<file path="src/rtl/mem_access_ctrl_if.sv">
`default_nettype none
// ============================================================================
// Module      : mem_access_ctrl_if
// Description : Bundles the request, data-memory and writeback signals of
//               the data-memory access sequencer.
//               slave  - seen from the sequencer (mem_access_ctrl)
//               master - seen from the control unit / memory side
//               Request in : START, IS_STORE, FUNCT3, ADDR, STORE_DATA
//               Memory in  : MEM_RDATA, MEM_ACK
//               Memory out : MEM_ADDR, MEM_WDATA, MEM_RD, MEM_WR
//               Result out : LOAD_RESULT, REG_WRITE, DONE, BUSY,
//                            MISALIGNED, ERR
// Revision    : 1.0 - initial release
// ============================================================================
interface mem_access_ctrl_if;
  // Request from the main control unit
  logic        START;
  logic        IS_STORE;
  logic [2:0]  FUNCT3;
  logic [63:0] ADDR;
  logic [63:0] STORE_DATA;
  // Data memory return path
  logic [63:0] MEM_RDATA;
  logic        MEM_ACK;
  // Data memory request path
  logic [63:0] MEM_ADDR;
  logic [63:0] MEM_WDATA;
  logic        MEM_RD;
  logic        MEM_WR;
  // Writeback and status
  logic [63:0] LOAD_RESULT;
  logic        REG_WRITE;
  logic        DONE;
  logic        BUSY;
  logic        MISALIGNED;
  logic        ERR;

  modport slave (
    input  START, IS_STORE, FUNCT3, ADDR, STORE_DATA, MEM_RDATA, MEM_ACK,
    output MEM_ADDR, MEM_WDATA, MEM_RD, MEM_WR,
    output LOAD_RESULT, REG_WRITE, DONE, BUSY, MISALIGNED, ERR
  );

  modport master (
    output START, IS_STORE, FUNCT3, ADDR, STORE_DATA, MEM_RDATA, MEM_ACK,
    input  MEM_ADDR, MEM_WDATA, MEM_RD, MEM_WR,
    input  LOAD_RESULT, REG_WRITE, DONE, BUSY, MISALIGNED, ERR
  );
endinterface
`default_nettype wire

</file>
<file path="src/rtl/mem_access_ctrl.sv">
`default_nettype none
// ============================================================================
// Module      : mem_access_ctrl
// Description : Data-memory access sequencer for the 64-bit multicycle
//               RISC-V core. Runs loads (lb/lh/lw/ld/lbu/lhu/lwu) with lane
//               extraction and sign/zero extension, stores (sb/sh/sw/sd)
//               with read-modify-write for sub-doubleword sizes, and flags
//               illegal/misaligned requests and memory acknowledge timeouts.
// Ports       : clk     - core clock, rising edge
//               reset_n - synchronous active-low reset
//               bus     - mem_access_ctrl_if.slave (request, memory and
//                         writeback signals)
// Parameters  : TIMEOUT - request cycles without MEM_ACK before ERR (>= 1)
// Revision    : 1.0 - initial release
// ============================================================================
module mem_access_ctrl #(
  parameter int unsigned TIMEOUT = 255
) (
  input  logic             clk,
  input  logic             reset_n,
  mem_access_ctrl_if.slave bus
);

  // The counter only ever has to hold 0 .. TIMEOUT-1: the cycle that would
  // take it to TIMEOUT is the abort cycle itself.
  localparam int unsigned      CNT_W    = (TIMEOUT > 1) ? $clog2(TIMEOUT) : 1;
  localparam logic [CNT_W-1:0] CNT_LAST = CNT_W'(TIMEOUT - 1);

  typedef enum logic [2:0] {
    S_IDLE   = 3'd0,
    S_RD_REQ = 3'd1,
    S_WR_REQ = 3'd2,
    S_FINISH = 3'd3,
    S_FAULT  = 3'd4
  } state_t;

  // --------------------------------------------------------------------------
  // Lane extraction for loads: shift the addressed lane down to bit 0, then
  // sign- or zero-extend according to funct3.
  // --------------------------------------------------------------------------
  function automatic logic [63:0] load_extend(
    input logic [63:0] dword,
    input logic [2:0]  offset,
    input logic [2:0]  funct3
  );
    logic [63:0] lane;
    lane = dword >> {offset, 3'b000};
    case (funct3)
      3'b000:  load_extend = {{56{lane[7]}},  lane[7:0]};
      3'b001:  load_extend = {{48{lane[15]}}, lane[15:0]};
      3'b010:  load_extend = {{32{lane[31]}}, lane[31:0]};
      3'b011:  load_extend = lane;
      3'b100:  load_extend = {56'd0, lane[7:0]};
      3'b101:  load_extend = {48'd0, lane[15:0]};
      3'b110:  load_extend = {32'd0, lane[31:0]};
      default: load_extend = '0;
    endcase
  endfunction

  // --------------------------------------------------------------------------
  // Read-modify-write merge: replace the addressed lane of the doubleword
  // read from memory with the low bits of the store data.
  // --------------------------------------------------------------------------
  function automatic logic [63:0] store_merge(
    input logic [63:0] dword,
    input logic [63:0] wdata,
    input logic [2:0]  offset,
    input logic [1:0]  size
  );
    logic [63:0] mask;
    case (size)
      2'b00:   mask = 64'h0000_0000_0000_00FF;
      2'b01:   mask = 64'h0000_0000_0000_FFFF;
      2'b10:   mask = 64'h0000_0000_FFFF_FFFF;
      default: mask = '1;
    endcase
    store_merge = (dword & ~(mask << {offset, 3'b000}))
                | ((wdata & mask) << {offset, 3'b000});
  endfunction

  // --------------------------------------------------------------------------
  // State
  // --------------------------------------------------------------------------
  state_t           state_q;
  logic             is_store_q;
  logic [2:0]       funct3_q;
  logic [63:0]      addr_q;
  logic [63:0]      store_data_q;
  logic [63:0]      rdata_q;
  logic [63:0]      load_result_q;
  logic [CNT_W-1:0] cnt_q;
  logic             mem_rd_q;
  logic             mem_wr_q;
  logic             done_q;
  logic             reg_write_q;
  logic             misaligned_q;
  logic             err_q;

  // --------------------------------------------------------------------------
  // Request classification, evaluated on the live request inputs in IDLE.
  // Both illegal and misaligned requests end in FAULT, so their relative
  // priority has no visible effect.
  // --------------------------------------------------------------------------
  logic req_illegal;
  logic req_misaligned;
  logic req_is_sd;

  always_comb begin
    req_illegal    = bus.IS_STORE ? (bus.FUNCT3 > 3'd3) : (bus.FUNCT3 == 3'b111);
    req_misaligned = 1'b0;
    case (bus.FUNCT3[1:0])
      2'b01:   req_misaligned = bus.ADDR[0];
      2'b10:   req_misaligned = |bus.ADDR[1:0];
      2'b11:   req_misaligned = |bus.ADDR[2:0];
      default: req_misaligned = 1'b0;
    endcase
    // A full doubleword store needs no read phase.
    req_is_sd = bus.IS_STORE && (bus.FUNCT3 == 3'b011);
  end

  // --------------------------------------------------------------------------
  // Write data: only driven while the write request is outstanding.
  // --------------------------------------------------------------------------
  logic [63:0] store_wdata;

  always_comb begin
    if (funct3_q[1:0] == 2'b11) begin
      store_wdata = store_data_q;
    end else begin
      store_wdata = store_merge(rdata_q, store_data_q, addr_q[2:0], funct3_q[1:0]);
    end
  end

  // --------------------------------------------------------------------------
  // Sequencer
  // --------------------------------------------------------------------------
  always_ff @(posedge clk) begin
    if (!reset_n) begin
      state_q       <= S_IDLE;
      is_store_q    <= 1'b0;
      funct3_q      <= '0;
      addr_q        <= '0;
      store_data_q  <= '0;
      rdata_q       <= '0;
      load_result_q <= '0;
      cnt_q         <= '0;
      mem_rd_q      <= 1'b0;
      mem_wr_q      <= 1'b0;
      done_q        <= 1'b0;
      reg_write_q   <= 1'b0;
      misaligned_q  <= 1'b0;
      err_q         <= 1'b0;
    end else begin
      // Status outputs are single-cycle pulses unless set below.
      done_q       <= 1'b0;
      reg_write_q  <= 1'b0;
      misaligned_q <= 1'b0;
      err_q        <= 1'b0;

      case (state_q)
        S_IDLE: begin
          if (bus.START) begin
            is_store_q   <= bus.IS_STORE;
            funct3_q     <= bus.FUNCT3;
            addr_q       <= bus.ADDR;
            store_data_q <= bus.STORE_DATA;
            cnt_q        <= '0;
            if (req_illegal || req_misaligned) begin
              state_q      <= S_FAULT;
              misaligned_q <= 1'b1;
            end else if (req_is_sd) begin
              state_q  <= S_WR_REQ;
              mem_wr_q <= 1'b1;
            end else begin
              state_q  <= S_RD_REQ;
              mem_rd_q <= 1'b1;
            end
          end
        end

        S_RD_REQ: begin
          if (bus.MEM_ACK) begin
            rdata_q  <= bus.MEM_RDATA;
            mem_rd_q <= 1'b0;
            if (is_store_q) begin
              state_q  <= S_WR_REQ;
              mem_wr_q <= 1'b1;
              cnt_q    <= '0;
            end else begin
              // Extract straight from the returned doubleword so the result
              // is valid in the same cycle DONE/REG_WRITE are seen.
              state_q       <= S_FINISH;
              done_q        <= 1'b1;
              reg_write_q   <= 1'b1;
              load_result_q <= load_extend(bus.MEM_RDATA, addr_q[2:0], funct3_q);
            end
          end else if (cnt_q == CNT_LAST) begin
            state_q  <= S_IDLE;
            mem_rd_q <= 1'b0;
            err_q    <= 1'b1;
          end else begin
            cnt_q <= cnt_q + CNT_W'(1);
          end
        end

        S_WR_REQ: begin
          if (bus.MEM_ACK) begin
            state_q  <= S_FINISH;
            mem_wr_q <= 1'b0;
            done_q   <= 1'b1;
          end else if (cnt_q == CNT_LAST) begin
            state_q  <= S_IDLE;
            mem_wr_q <= 1'b0;
            err_q    <= 1'b1;
          end else begin
            cnt_q <= cnt_q + CNT_W'(1);
          end
        end

        S_FINISH: begin
          state_q <= S_IDLE;
        end

        S_FAULT: begin
          state_q <= S_IDLE;
        end

        default: begin
          state_q  <= S_IDLE;
          mem_rd_q <= 1'b0;
          mem_wr_q <= 1'b0;
        end
      endcase
    end
  end

  // --------------------------------------------------------------------------
  // Outputs
  // --------------------------------------------------------------------------
  assign bus.MEM_ADDR    = {addr_q[63:3], 3'b000};
  assign bus.MEM_WDATA   = (state_q == S_WR_REQ) ? store_wdata : '0;
  assign bus.MEM_RD      = mem_rd_q;
  assign bus.MEM_WR      = mem_wr_q;
  assign bus.LOAD_RESULT = load_result_q;
  assign bus.REG_WRITE   = reg_write_q;
  assign bus.DONE        = done_q;
  assign bus.BUSY        = (state_q != S_IDLE);
  assign bus.MISALIGNED  = misaligned_q;
  assign bus.ERR         = err_q;

endmodule
`default_nettype wire
</file>
<file path="src/flat_wrapper.sv">
// flat-port wrapper written by rule: the top's interface ports become plain ports
module mem_access_ctrl_flat 
#(
  parameter int unsigned TIMEOUT = 255
)
  (clk, reset_n, bus_START, bus_IS_STORE, bus_FUNCT3, bus_ADDR, bus_STORE_DATA, bus_MEM_RDATA, bus_MEM_ACK, bus_MEM_ADDR, bus_MEM_WDATA, bus_MEM_RD, bus_MEM_WR, bus_LOAD_RESULT, bus_REG_WRITE, bus_DONE, bus_BUSY, bus_MISALIGNED, bus_ERR);
  mem_access_ctrl_if bus_i ();
  input  logic clk;
  input  logic reset_n;
  input wire logic [$bits(bus_i.START)-1:0] bus_START;
  input wire logic [$bits(bus_i.IS_STORE)-1:0] bus_IS_STORE;
  input wire logic [$bits(bus_i.FUNCT3)-1:0] bus_FUNCT3;
  input wire logic [$bits(bus_i.ADDR)-1:0] bus_ADDR;
  input wire logic [$bits(bus_i.STORE_DATA)-1:0] bus_STORE_DATA;
  input wire logic [$bits(bus_i.MEM_RDATA)-1:0] bus_MEM_RDATA;
  input wire logic [$bits(bus_i.MEM_ACK)-1:0] bus_MEM_ACK;
  output wire logic [$bits(bus_i.MEM_ADDR)-1:0] bus_MEM_ADDR;
  output wire logic [$bits(bus_i.MEM_WDATA)-1:0] bus_MEM_WDATA;
  output wire logic [$bits(bus_i.MEM_RD)-1:0] bus_MEM_RD;
  output wire logic [$bits(bus_i.MEM_WR)-1:0] bus_MEM_WR;
  output wire logic [$bits(bus_i.LOAD_RESULT)-1:0] bus_LOAD_RESULT;
  output wire logic [$bits(bus_i.REG_WRITE)-1:0] bus_REG_WRITE;
  output wire logic [$bits(bus_i.DONE)-1:0] bus_DONE;
  output wire logic [$bits(bus_i.BUSY)-1:0] bus_BUSY;
  output wire logic [$bits(bus_i.MISALIGNED)-1:0] bus_MISALIGNED;
  output wire logic [$bits(bus_i.ERR)-1:0] bus_ERR;
  assign bus_i.START = bus_START;
  assign bus_i.IS_STORE = bus_IS_STORE;
  assign bus_i.FUNCT3 = bus_FUNCT3;
  assign bus_i.ADDR = bus_ADDR;
  assign bus_i.STORE_DATA = bus_STORE_DATA;
  assign bus_i.MEM_RDATA = bus_MEM_RDATA;
  assign bus_i.MEM_ACK = bus_MEM_ACK;
  assign bus_MEM_ADDR = bus_i.MEM_ADDR;
  assign bus_MEM_WDATA = bus_i.MEM_WDATA;
  assign bus_MEM_RD = bus_i.MEM_RD;
  assign bus_MEM_WR = bus_i.MEM_WR;
  assign bus_LOAD_RESULT = bus_i.LOAD_RESULT;
  assign bus_REG_WRITE = bus_i.REG_WRITE;
  assign bus_DONE = bus_i.DONE;
  assign bus_BUSY = bus_i.BUSY;
  assign bus_MISALIGNED = bus_i.MISALIGNED;
  assign bus_ERR = bus_i.ERR;
  mem_access_ctrl #(.TIMEOUT(TIMEOUT)) u_core (.clk(clk), .reset_n(reset_n), .bus(bus_i));
endmodule
</file>
<file path="config.mk">
export PLATFORM = ihp-sg13g2
export DESIGN_NAME = mem_access_ctrl_flat
export DESIGN_NICKNAME = d
export VERILOG_FILES = /design/src/rtl/mem_access_ctrl_if.sv /design/src/rtl/mem_access_ctrl.sv /design/src/flat_wrapper.sv
export SDC_FILE = /design/constraint.sdc
export NUM_CORES = 1
export LEC_CHECK = 0
export ABC_AREA = 1
export ABC_CLOCK_PERIOD_IN_PS = 2000
export BUFFER_PORTS_ARGS = -buffer_cell sg13g2_buf_2
export CORE_MARGIN = 20
export CORE_UTILIZATION = 45
export CTS_BUF_LIST = sg13g2_buf_16
export DETAILED_ROUTE_END_ITERATION = 8
export PLACE_DENSITY = 0.71
export SETUP_SLACK_MARGIN = 0.1
export SLEW_MARGIN = 15
export SYNTH_ARGS = -nofsm -noshare
export SYNTH_HDL_FRONTEND = slang
export SYNTH_SLANG_ARGS = --single-unit
</file>
<file path="constraint.sdc">
create_clock -name clk -period 2 [get_ports clk]
set_clock_uncertainty 0.15 [all_clocks]
set_input_delay 0.4 -clock clk [delete_from_list [all_inputs] [get_ports clk]]
set_output_delay 0.4 -clock clk [all_outputs]
set_load 0.005 [all_outputs]
</file>
# Word level (Yosys, flattened, before mapping)
# Index checks and enable logic that the tools add are counted.
# Widths: inputs -> output; s select.
# classes
n_addsub,1
n_lt_le_gt_ge,1
eq_ne,29
shift,3
muxes,39
bitwise_logic,9
reduce_logical,21
# ops
op,count
$pmux 64 s7,1
$mux 64,3
$pmux 64 s3,1
$and 64x64->64,2
$shl 64x6->64,2
$not 64->64,1
$or 64x64->64,1
$shr 64x6->64,1
$mux 8,5
$pmux 8 s3,1
$mux 1,17
$eq 3x2->1 const B,5
$eq 3x3->1 const B,5
$mux 3,5
$ne 2x2->1 const B,5
$ne 3x2->1 const B,3
$pmux 3 s3,1
$reduce_or 3->1,3
$add 8x1->8 const B,1
$eq 2x2->1 const B,4
$eq 8x8->1 const B,1
$reduce_and 7->1,1
$eq 3x1->1 const B,2
$logic_not 3->1,2
other kinds (17),30
# word_totals
register_bits,277
inputBits,200
out_inout_bits,199
word_cells,117

# Depth between registers and ports, before layout
# Gate-level depths: netlist (run 1).
# depth
word_depth,9
mapped_depth,14
mapped_depth_nobuf,10

# Worst setup path before layout (run 1)
# No wires, ideal clock.
# synth_path
path_kind,reg-to-output
startpoint,reg u_core.addr_q[0]
endpoint,out bus_MEM_WDATA[44]
t_arrival_ns,1.016
path_slack_ns,0.434
path_stages_with_launch,11
path_buffers,4
cell_sequence,dfrbpq_1 buf_16 buf_16 buf_4 buf_4 mux2_1 a21oi_1 nand2_1 nand3_1 nand2_1 a21oi_1
# synth_between
elab_chain_len,6
# synth_lines
element,line,text
"start, declared",mem_access_ctrl.sv:87,logic [63:0] addr_q;
"start signal, assigned",mem_access_ctrl.sv:165,addr_q <= bus.ADDR;
$shl 64x6->64,mem_access_ctrl.sv:77,"store_merge = (dword & ~(mask << {offset, 3'b000}))"
$not 64->64,mem_access_ctrl.sv:77,
$and 64x64->64,mem_access_ctrl.sv:77,
$or 64x64->64 (*),mem_access_ctrl.sv:78,"| ((wdata & mask) << {offset, 3'b000});"
$mux 64 (*),mem_access_ctrl.sv:127,if (funct3_q[1:0] == 2'b11) begin
$mux 64 (*),mem_access_ctrl.sv:241,assign bus.MEM_WDATA = (state_q == S_WR_REQ) ? store_wdata : '0;
"end, declared",flat_wrapper.sv:18,output wire logic [$bits(bus_i.MEM_WDATA)-1:0] bus_MEM_WDATA;
# Every way passes the cells marked *; elsewhere a longest branch is shown, timed or not.

# Final worst setup path (run 1)
# layout_path
startpoint,reg u_core.funct3_q[1]
endpoint,out bus_MEM_WDATA[35]
# layout_between
elab_chain_len,9
# layout_lines
element,line,text
"start, declared",mem_access_ctrl.sv:86,logic [2:0] funct3_q;
"start signal, assigned",mem_access_ctrl.sv:164,funct3_q <= bus.FUNCT3;
$eq 2x2->1 (tied with other cells),mem_access_ctrl.sv:71,case (size)
$pmux 64 s3,mem_access_ctrl.sv:71,
$mux 64,mem_access_ctrl.sv:127,
$shl 64x6->64,mem_access_ctrl.sv:77,
$not 64->64,mem_access_ctrl.sv:77,
$and 64x64->64,mem_access_ctrl.sv:77,
$or 64x64->64,mem_access_ctrl.sv:78,
$mux 64 (*),mem_access_ctrl.sv:127,
$mux 64 (*),mem_access_ctrl.sv:241,
# Every way passes the cells marked *; elsewhere a longest branch is shown, timed or not. The select of a mux whose other input is x is not followed.

==> out/results.tsv, run 1 <==
metric	value	unit
area_delta_synth_final	31.7	%
remaining_drc_errors	0	
antenna_found_initial	0	
via_per_inst	6.06	
drive_above_1_share	27.1	%
sw_frac_of_total	22.6	%
die_h	301	um
dp_cells	2993	
seq_area_frac_synth	44.1	%
drv_fanout	0	
dieArea	0.0908	mm^2
first_pass_iters	5	
slew_viol_final	0	
fill_cells	3671	
pwr-share-comb	16.6	%
fin_tns_setup	-1.40	ns
netlist_area	0.0307	mm^2
final_common_cell	buf_2	
numCtsBuffers	44	
hp-class	in2reg	
min_period	2.09	ns
overflow	0	
globalplace.congestion	0.651	
min_period_over_period	105	%
crit_buf_inv	4	
wl_per_cell	30.8	um
slew_headroom	82.7	%
peakVddDrop	10.4	mV
grt_pass1_vias	18096	
worstSetupPathType	reg2out	
hold-worst-slack	0.132	ns
pwr-share-seq	50.5	%
slowest_stage	dfrbpq_2	
start_util	45.8	%
n_tap_cell	0	
diodes	0	
p_switching	0.00368	W
tightest_slew	0.435	ns
io_buffers	395	
coreArea	0.0671	mm^2
clkTransAtPathRegs	0.03	ns
cp_max_fo	4	
setup_viol	35	
ys_ff_latch	277	
io_pins	399	
cts_tree	built	
grt_max_degree	9	
synth_comb_area_leader	compound AO/OA/AOI/OAI gates	
outcome	finished with violations	
power	0.0163	W
clock_latency	0.27	ns
syn_inst	2277	
synth.distinct_cells	33	
start_kind	register	
grt_use_total	13.2	%
pre_cts_slack	0.0308	ns
drv_cap	0	
drt-total-wl	95400	um
finalWorstSetupSlack	-0.0930	ns
die_x	301	um
critPathTopFamily	simple AND/OR/NAND/NOR gates	
layout.nets	3297	
synthMuxAreaShare	0.885	%
clockBufferDepth	3	
leakagePower	1910	nW
cp.required	1.45	ns
clock_sinks	277	
yosysWarnings	1	
end_kind	output pin	
power_density	402	mW/mm^2
ctsHoldBuffers	0	
crit_chain	nor2_2 > buf_2 > nor2_2 > nand4_1 > buf_1 > buf_1 > nand3_1 > nand2_1 > nor2_2 > nor2_2 > nor2_2 > nor2_2 > buf_2	
rsz0062_at_grt	true	
final_cells	3101	
power.internal	0.0126	W
finalHoldViolCount	0	
cts_root_buf	buf_16	
ant_nets	0	
htree_levels	3	
synth_simple_gate_area_share	16.5	%
max_freq	478	MHz
cp.arrival	1.54	ns
drt_iter0_markers	1516	
syn_avg_cell_area	13.5	um^2
dp_hpwl	78100	um
layout_common_cells	buf_2 (463), o21ai_1 (357), a21oi_1 (316)	
path_common_cell	nor2_2	
num_rows	68	
synth_compound_area_share	25.2	%
p_clk_share	32.9	%
synth_xor_area_share	0.0944	%
failed_checks	negative setup slack	
num_vias	18781	
max_stage_delay	0.23	ns
grt_pass1_wl	135000	um
-- cell families (layout without fill, tap and decap cells) --
kind of cell / Yosys count / count (layout)
compound gates: 820 / 820
xor+xnor: 2 / 2
buf+inv: 514 / 1060
flops: 277 / 277
mux: 15 / 15
other cells: 2 / 280
simple gates: 647 / 647
-- flip-flops by register name (all words and copies together), names as in the netlist --
register                cells
u_core.bus.MEM_WR           1
u_core.bus.DONE             1
u_core.bus.MISALIGNED       1
u_core.state_q              3
u_core.bus.LOAD_RESULT     64
u_core.store_data_q        64
u_core.bus.REG_WRITE        1
u_core.rdata_q             64
u_core.cnt_q                8
u_core.is_store_q           1
u_core.bus.MEM_RD           1
u_core.bus.ERR              1
u_core.addr_q              64
u_core.funct3_q             3
-- power by group through the flow --
stage | Sequential [W] | Combinational (W) | Clock [W]
finish | 0.00823 | 0.00270 | 0.00536
global route | 0.00826 | 0.00290 | 0.00559
CTS | 0.00823 | 0.00246 | 0.00539
detailed placement | 0.00828 | 0.00223 | 0
global placement | 0.00827 | 0.00220 | 0
floorplan | 0.00818 | 0.00157 | 0
-- synthesized netlist by cell type --
master / count / area (um^2)
buf_1: 147 / 1070
nand3b_1: 3 / 38.1
nor3_2: 5 / 81.6
tielo: 1 / 7.26
dfrbpq_1: 277 / 13600
a21o_1: 6 / 76.2
nand2_2: 4 / 43.5
nor2b_2: 1 / 12.7
buf_2: 71 / 644
mux2_1: 15 / 272
a22oi_1: 34 / 369
and2_1: 5 / 45.4
buf_4: 31 / 450
buf_8: 11 / 259
nand2b_1: 20 / 181
nand3_1: 71 / 644
inv_4: 1 / 10.9
nor4_1: 1 / 10.9
xnor2_1: 2 / 29.0
a221oi_1: 9 / 131
nand4_1: 1 / 10.9
tiehi: 1 / 7.26
nor2_2: 7 / 76.2
nand2_1: 292 / 2120
inv_2: 10 / 72.6
nor2b_1: 17 / 154
nor2_1: 184 / 1340
nor3_1: 36 / 327
o21ai_1: 357 / 3240
a21oi_2: 33 / 479
inv_1: 238 / 1300
a21oi_1: 381 / 3460
buf_16: 5 / 227
-- worst paths after layout --
kind / start / to / slack, ns / cells past startpoint
worst max register to register: u_core.addr_q[0] / u_core.bus.LOAD_RESULT[30] / 0.18 / 13
worst min register to register: u_core.rdata_q[26] / u_core.rdata_q[26] / 0.14 / 2
worst min-delay path: bus_STORE_DATA[28] / u_core.store_data_q[28] / 0.13 / 3
worst max-delay path: u_core.funct3_q[1] / bus_MEM_WDATA[35] / -0.09 / 13
-- repair_timing --
action                                 CTS  global route
resized for setup                      250           104
pin swaps                               63            73
endpoints found under the hold margin    0             0
setup buffers                           33            25
setup endpoints to repair               95           124
-- metrics by stage --
step	utilization, %	instance area (um^2)
final	60.3	40500
after global routing	60.3	40500
after CTS	59.3	39800
after detailed placement	53.8	36100
after global placement	53.8	36100
after floorplan	-	32800
-- worst reg2reg max path, stage delays in order (launching register included) --
cell      delay, ns
dfrbpq_2       0.22
inv_4          0.09
buf_1          0.09
buf_1          0.20
a21oi_1        0.14
nand2_1        0.05
nand2_1        0.09
nand2_1        0.08
nand3_1        0.15
nand2_2        0.07
buf_2          0.14
buf_2          0.12
nor3_1         0.04
nor2_1         0.07
-- final cells by class --
type,instances,area (um^2),area share [%]
tie,280,2030,5.02
inverter,249,1400,3.47
clock buffer,49,2220,5.49
sequential,277,13600,33.5
multi-input combinational,1484,14000,34.6
timing repair buffer,761,7230,17.9
clock inverter,1,10.9,0.0269
-- layer usage --
metal   global-route usage [%]  vias to the layer above  wire length [um]
Metal4                    1.10                       53              8200
Metal5                   0.156                        -               611
Metal1                       -                     9045                 -
Metal2                    30.7                     8585             43100
Metal3                    21.8                     1098             43500
Note: power is estimated with default switching activity, not from simulation.
==> run 2, diff against run 1 <==
--- a/config.mk
+++ b/config.mk
@@ -13,6 +13,7 @@
 export CTS_BUF_LIST = sg13g2_buf_16
 export DETAILED_ROUTE_END_ITERATION = 8
 export PLACE_DENSITY = 0.71
+export RECOVER_POWER = 100
 export SETUP_SLACK_MARGIN = 0.1
 export SLEW_MARGIN = 15
 export SYNTH_ARGS = -nofsm -noshare
==> run 2 against run 1 <==
Against the previous run: clock power barely moved; utilization decreased by 0.45 points; cell count unchanged; via count fell by 0.59%; the run still ends with negative setup slack unresolved; cell area shrank 0.74%; sequential cell count did not move; worst setup slack better by 0.0037 ns; total power is 0.35% lower; global-route usage unchanged; critical path depth shrank 4; hold slack improved by 0.0011 ns; non-clock buffer count is the same.
==> out/results.tsv, run 2 (synthesis results as in run 1) <==
metric	value	unit
outcome	finished with violations	
failed_checks	negative setup slack	
n_tap_cell	0	
wl_metal2	43200	um
wl_per_cell	30.8	um
pre_cts_slack	0.0308	ns
worstSetupPathType	reg2out	
routed-wl-metal3	43500	um
p_clk_share	33.0	%
layout_common_cells	buf_1 (389), o21ai_1 (357), buf_2 (320)	
cts_root_buf	buf_16	
final_util	59.9	%
dp_hpwl	78100	um
rsz0062_at_grt	true	
start_util	45.8	%
start_kind	register	
max_stage_delay	0.23	ns
seqCellArea	0.0136	mm^2
crit_chain	nand2_2 > buf_2 > nand2_2 > inv_2 > nor3_2 > inv_2 > a21oi_1 > a221oi_1 > buf_2	
num_rows	68	
peakVddDrop	10.3	mV
io_pins	399	
cts_tree	built	
drt_iter0_markers	1581	
p_switching	0.00367	W
clock_latency	0.27	ns
grt_max_degree	9	
hp-class	in2reg	
layout.nets	3297	
pwr-share-seq	50.7	%
drv_fanout	0	
diodes	0	
power	0.0162	W
drv_cap	0	
remaining_drc_errors	0	
die_x	301	um
grt_pass1_wl	135000	um
tightest_slew	0.435	ns
area_delta_synth_final	30.7	%
overflow	0	
cp.required	1.45	ns
finalWorstSetupSlack	-0.0894	ns
dieArea	0.0908	mm^2
min_period_over_period	104	%
startpoint	u_core.funct3_q[1]	
min_period	2.09	ns
die_h	301	um
grt_use_total	13.2	%
antenna_found_initial	0	
grt_pass1_vias	18096	
final_common_cell	buf_1	
finalHoldViolCount	0	
num_vias	18670	
numCtsBuffers	44	
fill_cells	3761	
globalplace.congestion	0.651	
hp-start	bus_STORE_DATA[28]	
clkTransAtPathRegs	0.03	ns
max_freq	479	MHz
clockBufferDepth	3	
setup_viol	32	
leakagePower	1910	nW
cp.arrival	1.54	ns
ant_nets	0	
first_pass_iters	5	
rr_startpoint	u_core.state_q[0]	
sw_frac_of_total	22.6	%
drive_above_1_share	22.2	%
end_kind	output pin	
cp_max_fo	4	
slowest_stage	dfrbpq_2	
power_density	404	mW/mm^2
slew_headroom	82.7	%
drt-total-wl	95500	um
multi_input_area	0.0140	mm^2
coreArea	0.0671	mm^2
pwr-share-comb	16.3	%
htree_levels	3	
io_buffers	395	
slew_viol_final	0	
metal4WireLength	8020	um
clock_sinks	277	
power.internal	0.0126	W
via_per_inst	6.02	
## run 2: power by group through the flow
| stage | combinational, W | clock [W] | sequential [W] |
|---|---|---|---|
| floorplan | 0.00157 | 0 | 0.00818 |
| finish | 0.00265 | 0.00536 | 0.00823 |
| global route | 0.00286 | 0.00559 | 0.00825 |
| detailed placement | 0.00223 | 0 | 0.00828 |
| CTS | 0.00246 | 0.00539 | 0.00823 |
| global placement | 0.00220 | 0 | 0.00827 |
## run 2: routing by layer
metal	vias up	part of all wire, %	track usage (%)
Metal5	-	0.78	0.156
Metal1	9048	-	-
Metal4	67	8.4	1.10
Metal2	8524	45	30.7
Metal3	1031	46	21.8
## run 2: cell type report
class / count / area share, %
Tie cell: 280 / 5.06
Timing Repair Buffer: 761 / 17.3
Clock inverter: 1 / 0.0271
Inverter: 249 / 3.49
Multi-Input combinational cell: 1484 / 34.8
Clock buffer: 49 / 5.53
Sequential cell: 277 / 33.8
## run 2: metrics by stage
step	instance area, um^2	TNS, ns	cells	hold WS [ns]
5_1_grt	40200	-7.57	3101	0.0885
3_5_place_dp	36100	0	2993	0.135
2_1_floorplan	32800	0	2555	0.116
3_3_place_gp	36100	0	2993	0.130
4_1_cts	39800	-0.315	3076	0.0843
6_report	40200	-1.19	3101	0.133
## run 2: worst paths after layout
| check | to | slack, ns | cells after the start |
|---|---|---|---|
| worst max register to register | u_core.addr_q[57] | 0.03 | 9 |
| worst min register to register | u_core.rdata_q[5] | 0.14 | 2 |
| worst min-delay path | u_core.store_data_q[28] | 0.13 | 3 |
| worst max-delay path | bus_MEM_WDATA[60] | -0.09 | 9 |
## run 2: worst max-delay path: cells and delay by family (launching register included)
kind,cells,cell delay [ns]
buffers and inverters,4,0.38
AO/OA/AOI/OAI,2,0.32
flip-flops,1,0.23
AND/OR/NAND/NOR,3,0.33
## run 2: what timing repair did
item	in CTS	in global routing
hold endpoints to repair	0	0
endpoints found under the setup margin	95	124
gates resized for setup	250	104
hold buffers	0	0
pin swaps	63	73
setup buffers	33	25
==> run 3, diff against run 2 <==
--- a/config.mk
+++ b/config.mk
@@ -5,7 +5,7 @@
 export SDC_FILE = /design/constraint.sdc
 export NUM_CORES = 1
 export LEC_CHECK = 0
-export ABC_AREA = 1
+export ABC_AREA = 0
 export ABC_CLOCK_PERIOD_IN_PS = 2000
 export BUFFER_PORTS_ARGS = -buffer_cell sg13g2_buf_2
 export CORE_MARGIN = 20
@@ -13,7 +13,6 @@
 export CTS_BUF_LIST = sg13g2_buf_16
 export DETAILED_ROUTE_END_ITERATION = 8
 export PLACE_DENSITY = 0.71
-export RECOVER_POWER = 100
 export SETUP_SLACK_MARGIN = 0.1
 export SLEW_MARGIN = 15
 export SYNTH_ARGS = -nofsm -noshare
==> run 3 against run 2 <==
Against the previous run: largest power group unchanged; synthesized cell count decreased by 13%; highest routed layer unchanged; fmax decreased by 3.6%; sequential power decreased by 2%; register-to-register slack improved by 0.13 ns; clock power about the same; the flow still finishes with violations (negative setup slack); synthesized area increased by 3.4%; via count decreased by 7.5%.
==> out/results.tsv, run 3 <==
metric	value	unit
rr_startpoint	u_core.addr_q[1]	
hp-start	u_core.bus.LOAD_RESULT[4]	
via_per_inst	6.26	
synth_commonest_cells	dfrbpq_1 (277), o21ai_1 (238), a21oi_1 (214), mux2_1 (204), nand2_1 (183)	
pwr-share-comb	14.3	%
outcome	finished with violations	
slew_viol_final	0	
n_tap_cell	0	
finalHoldViolCount	0	
routed-wl-metal3	44200	um
p_switching	0.00310	W
ys.flop_type	dfrbpq_1	
dp_cells	2650	
failed_checks	negative setup slack	
pwr-share-seq	51.6	%
num_vias	17278	
seqCellArea	0.0136	mm^2
grt_pass1_vias	17177	
clock_latency	0.27	ns
grt_pass1_wl	135000	um
ys_ff_latch	277	
cp.arrival	1.62	ns
clock_sinks	277	
rsz0062_at_grt	true	
die_h	306	um
start_kind	register	
power.internal	0.0125	W
p_clk_share	34.1	%
slew_headroom	81.8	%
ys_top_cells_by_area	dfrbpq_1 (43%), mux2_1 (12%), o21ai_1 (6.8%)	
startpoint	u_core.funct3_q[1]	
layout.nets	2956	
power_density	384	mW/mm^2
final_cells	2760	
cts_tree	built	
io_pins	399	
metal4WireLength	10500	um
num_rows	69	
leakagePower	2070	nW
sw_frac_of_total	19.9	%
drt_iter0_markers	1357	
hold-worst-slack	0.144	ns
remaining_drc_errors	0	
clkTransAtPathRegs	0.03	ns
final_common_cell	buf_2	
min_period	2.17	ns
drive_above_1_share	25.6	%
grt_use_total	12.9	%
coreArea	0.0692	mm^2
yosysMostFrequentCell	dfrbpq_1	
numCtsBuffers	44	
finalWorstSetupSlack	-0.168	ns
setup_viol	52	
end_kind	output pin	
htree_levels	3	
io_buffers	395	
grt_max_degree	9	
worstSetupPathType	reg2out	
multi_input_area	0.0153	mm^2
yosys.area.top_type	dfrbpq_1	
synth.distinct_cells	43	
hp-class	reg2reg	
antenna_found_initial	0	
overflow	0	
area_delta_synth_final	28.1	%
wl_per_cell	35.0	um
drv_fanout	0	
drt-total-wl	96500	um
seq_area_frac_synth	42.7	%
syn_avg_cell_area	16.1	um^2
cts_root_buf	buf_16	
drv_cap	0	
netlist_area	0.0318	mm^2
layout_common_cells	buf_2 (451), tiehi (277), dfrbpq_1 (272)	
wl_metal2	41500	um
cp_max_fo	7	
min_period_over_period	108	%
clockBufferDepth	3	
dieArea	0.0935	mm^2
yosysWarnings	1	
first_pass_iters	5	
final_util	58.8	%
power	0.0156	W
diodes	0	
peakVddDrop	9.19	mV
dp_hpwl	78900	um
fill_cells	3653	
yosys.area.top_type_share	42.7	%
start_util	45.9	%
ant_nets	0	
syn_inst	1977	
tightest_slew	0.456	ns
cp.required	1.45	ns
die_x	306	um
globalplace.congestion	0.632	
max_freq	461	MHz
run 3: cell count changes in the layout (fill, tap and decap cells not counted), sizes merged, moves of 117 or more:
cell,before,now
nor2,191,74
and2,5,151
a21oi,414,235
o21ai,357,238
mux2,15,207
inv,250,15
run 3: what timing repair did:
action,4_1_cts,5_1_grt
pin swaps,111,78
resized for setup,173,53
setup endpoints to repair,121,118
setup buffers,42,18
hold buffers,0,0
run 3: area by class of cell:
class	count	area share (%)
multi-input combinational	1372	37.6
timing repair buffer	767	18.3
sequential	277	33.4
tie	280	4.99
clock buffer	49	5.46
inverter	14	0.241
clock inverter	1	0.0267
run 3: kinds of logic (layout without fill, tap and decap cells):
| kind of cell | after synthesis | after routing | synth area share (%) |
|---|---|---|---|
| xor gates and xnor gates | 5 | 5 | 0.228 |
| muxes | 221 | 221 | 13.5 |
| DFF | 277 | 277 | 42.7 |
| buffers and inverters | 326 | 831 | 10.4 |
| AOI/OAI and AO/OA | 583 | 583 | 17.9 |
| and+or+nand+nor | 563 | 563 | 15.2 |
| other | 2 | 280 | 0.0457 |
run 3: power by group through the flow:
stage	logic (W)	clock network, W	registers (W)
finish	0.00224	0.00533	0.00806
global route	0.00239	0.00554	0.00808
CTS	0.00211	0.00535	0.00805
detailed placement	0.00199	0	0.00811
global placement	0.00195	0	0.00810
floorplan	0.00152	0	0.00801
run 3: per-layer routing:
layer   global-route usage [%]  part of all wire, %
Metal2                    28.5                   43
Metal3                    21.5                   46
Metal4                    2.46                   11
Metal5                 0.00366                 0.38
run 3: worst paths after layout:
check / end / slack (ns) / depth (start not counted)
setup / recovery: bus_MEM_WDATA[30] / -0.17 / 8
hold / removal: u_core.bus.LOAD_RESULT[4] / 0.14 / 2
setup reg to reg: u_core.bus.LOAD_RESULT[33] / 0.16 / 9
hold reg to reg: u_core.bus.LOAD_RESULT[4] / 0.14 / 2
run 3: critical path, stage by stage (launching register included):
cell,delay (ns)
dfrbpq_2,0.22
buf_8,0.10
buf_1,0.10
o21ai_1,0.11
o21ai_1,0.14
mux2_2,0.19
a22oi_1,0.23
a21oi_2,0.14
buf_2,0.11
run 3: metrics by stage:
step / worst slack, ns / instance area (um^2) / setup TNS [ns]
after detailed placement: -0.00792 / 36700 / -0.00954
after global placement: 0.0458 / 36700 / 0
final: -0.168 / 40700 / -3.70
after floorplan: 0.427 / 33800 / 0
after CTS: -0.0879 / 40200 / -1.95
after global routing: -0.242 / 40700 / -9.16
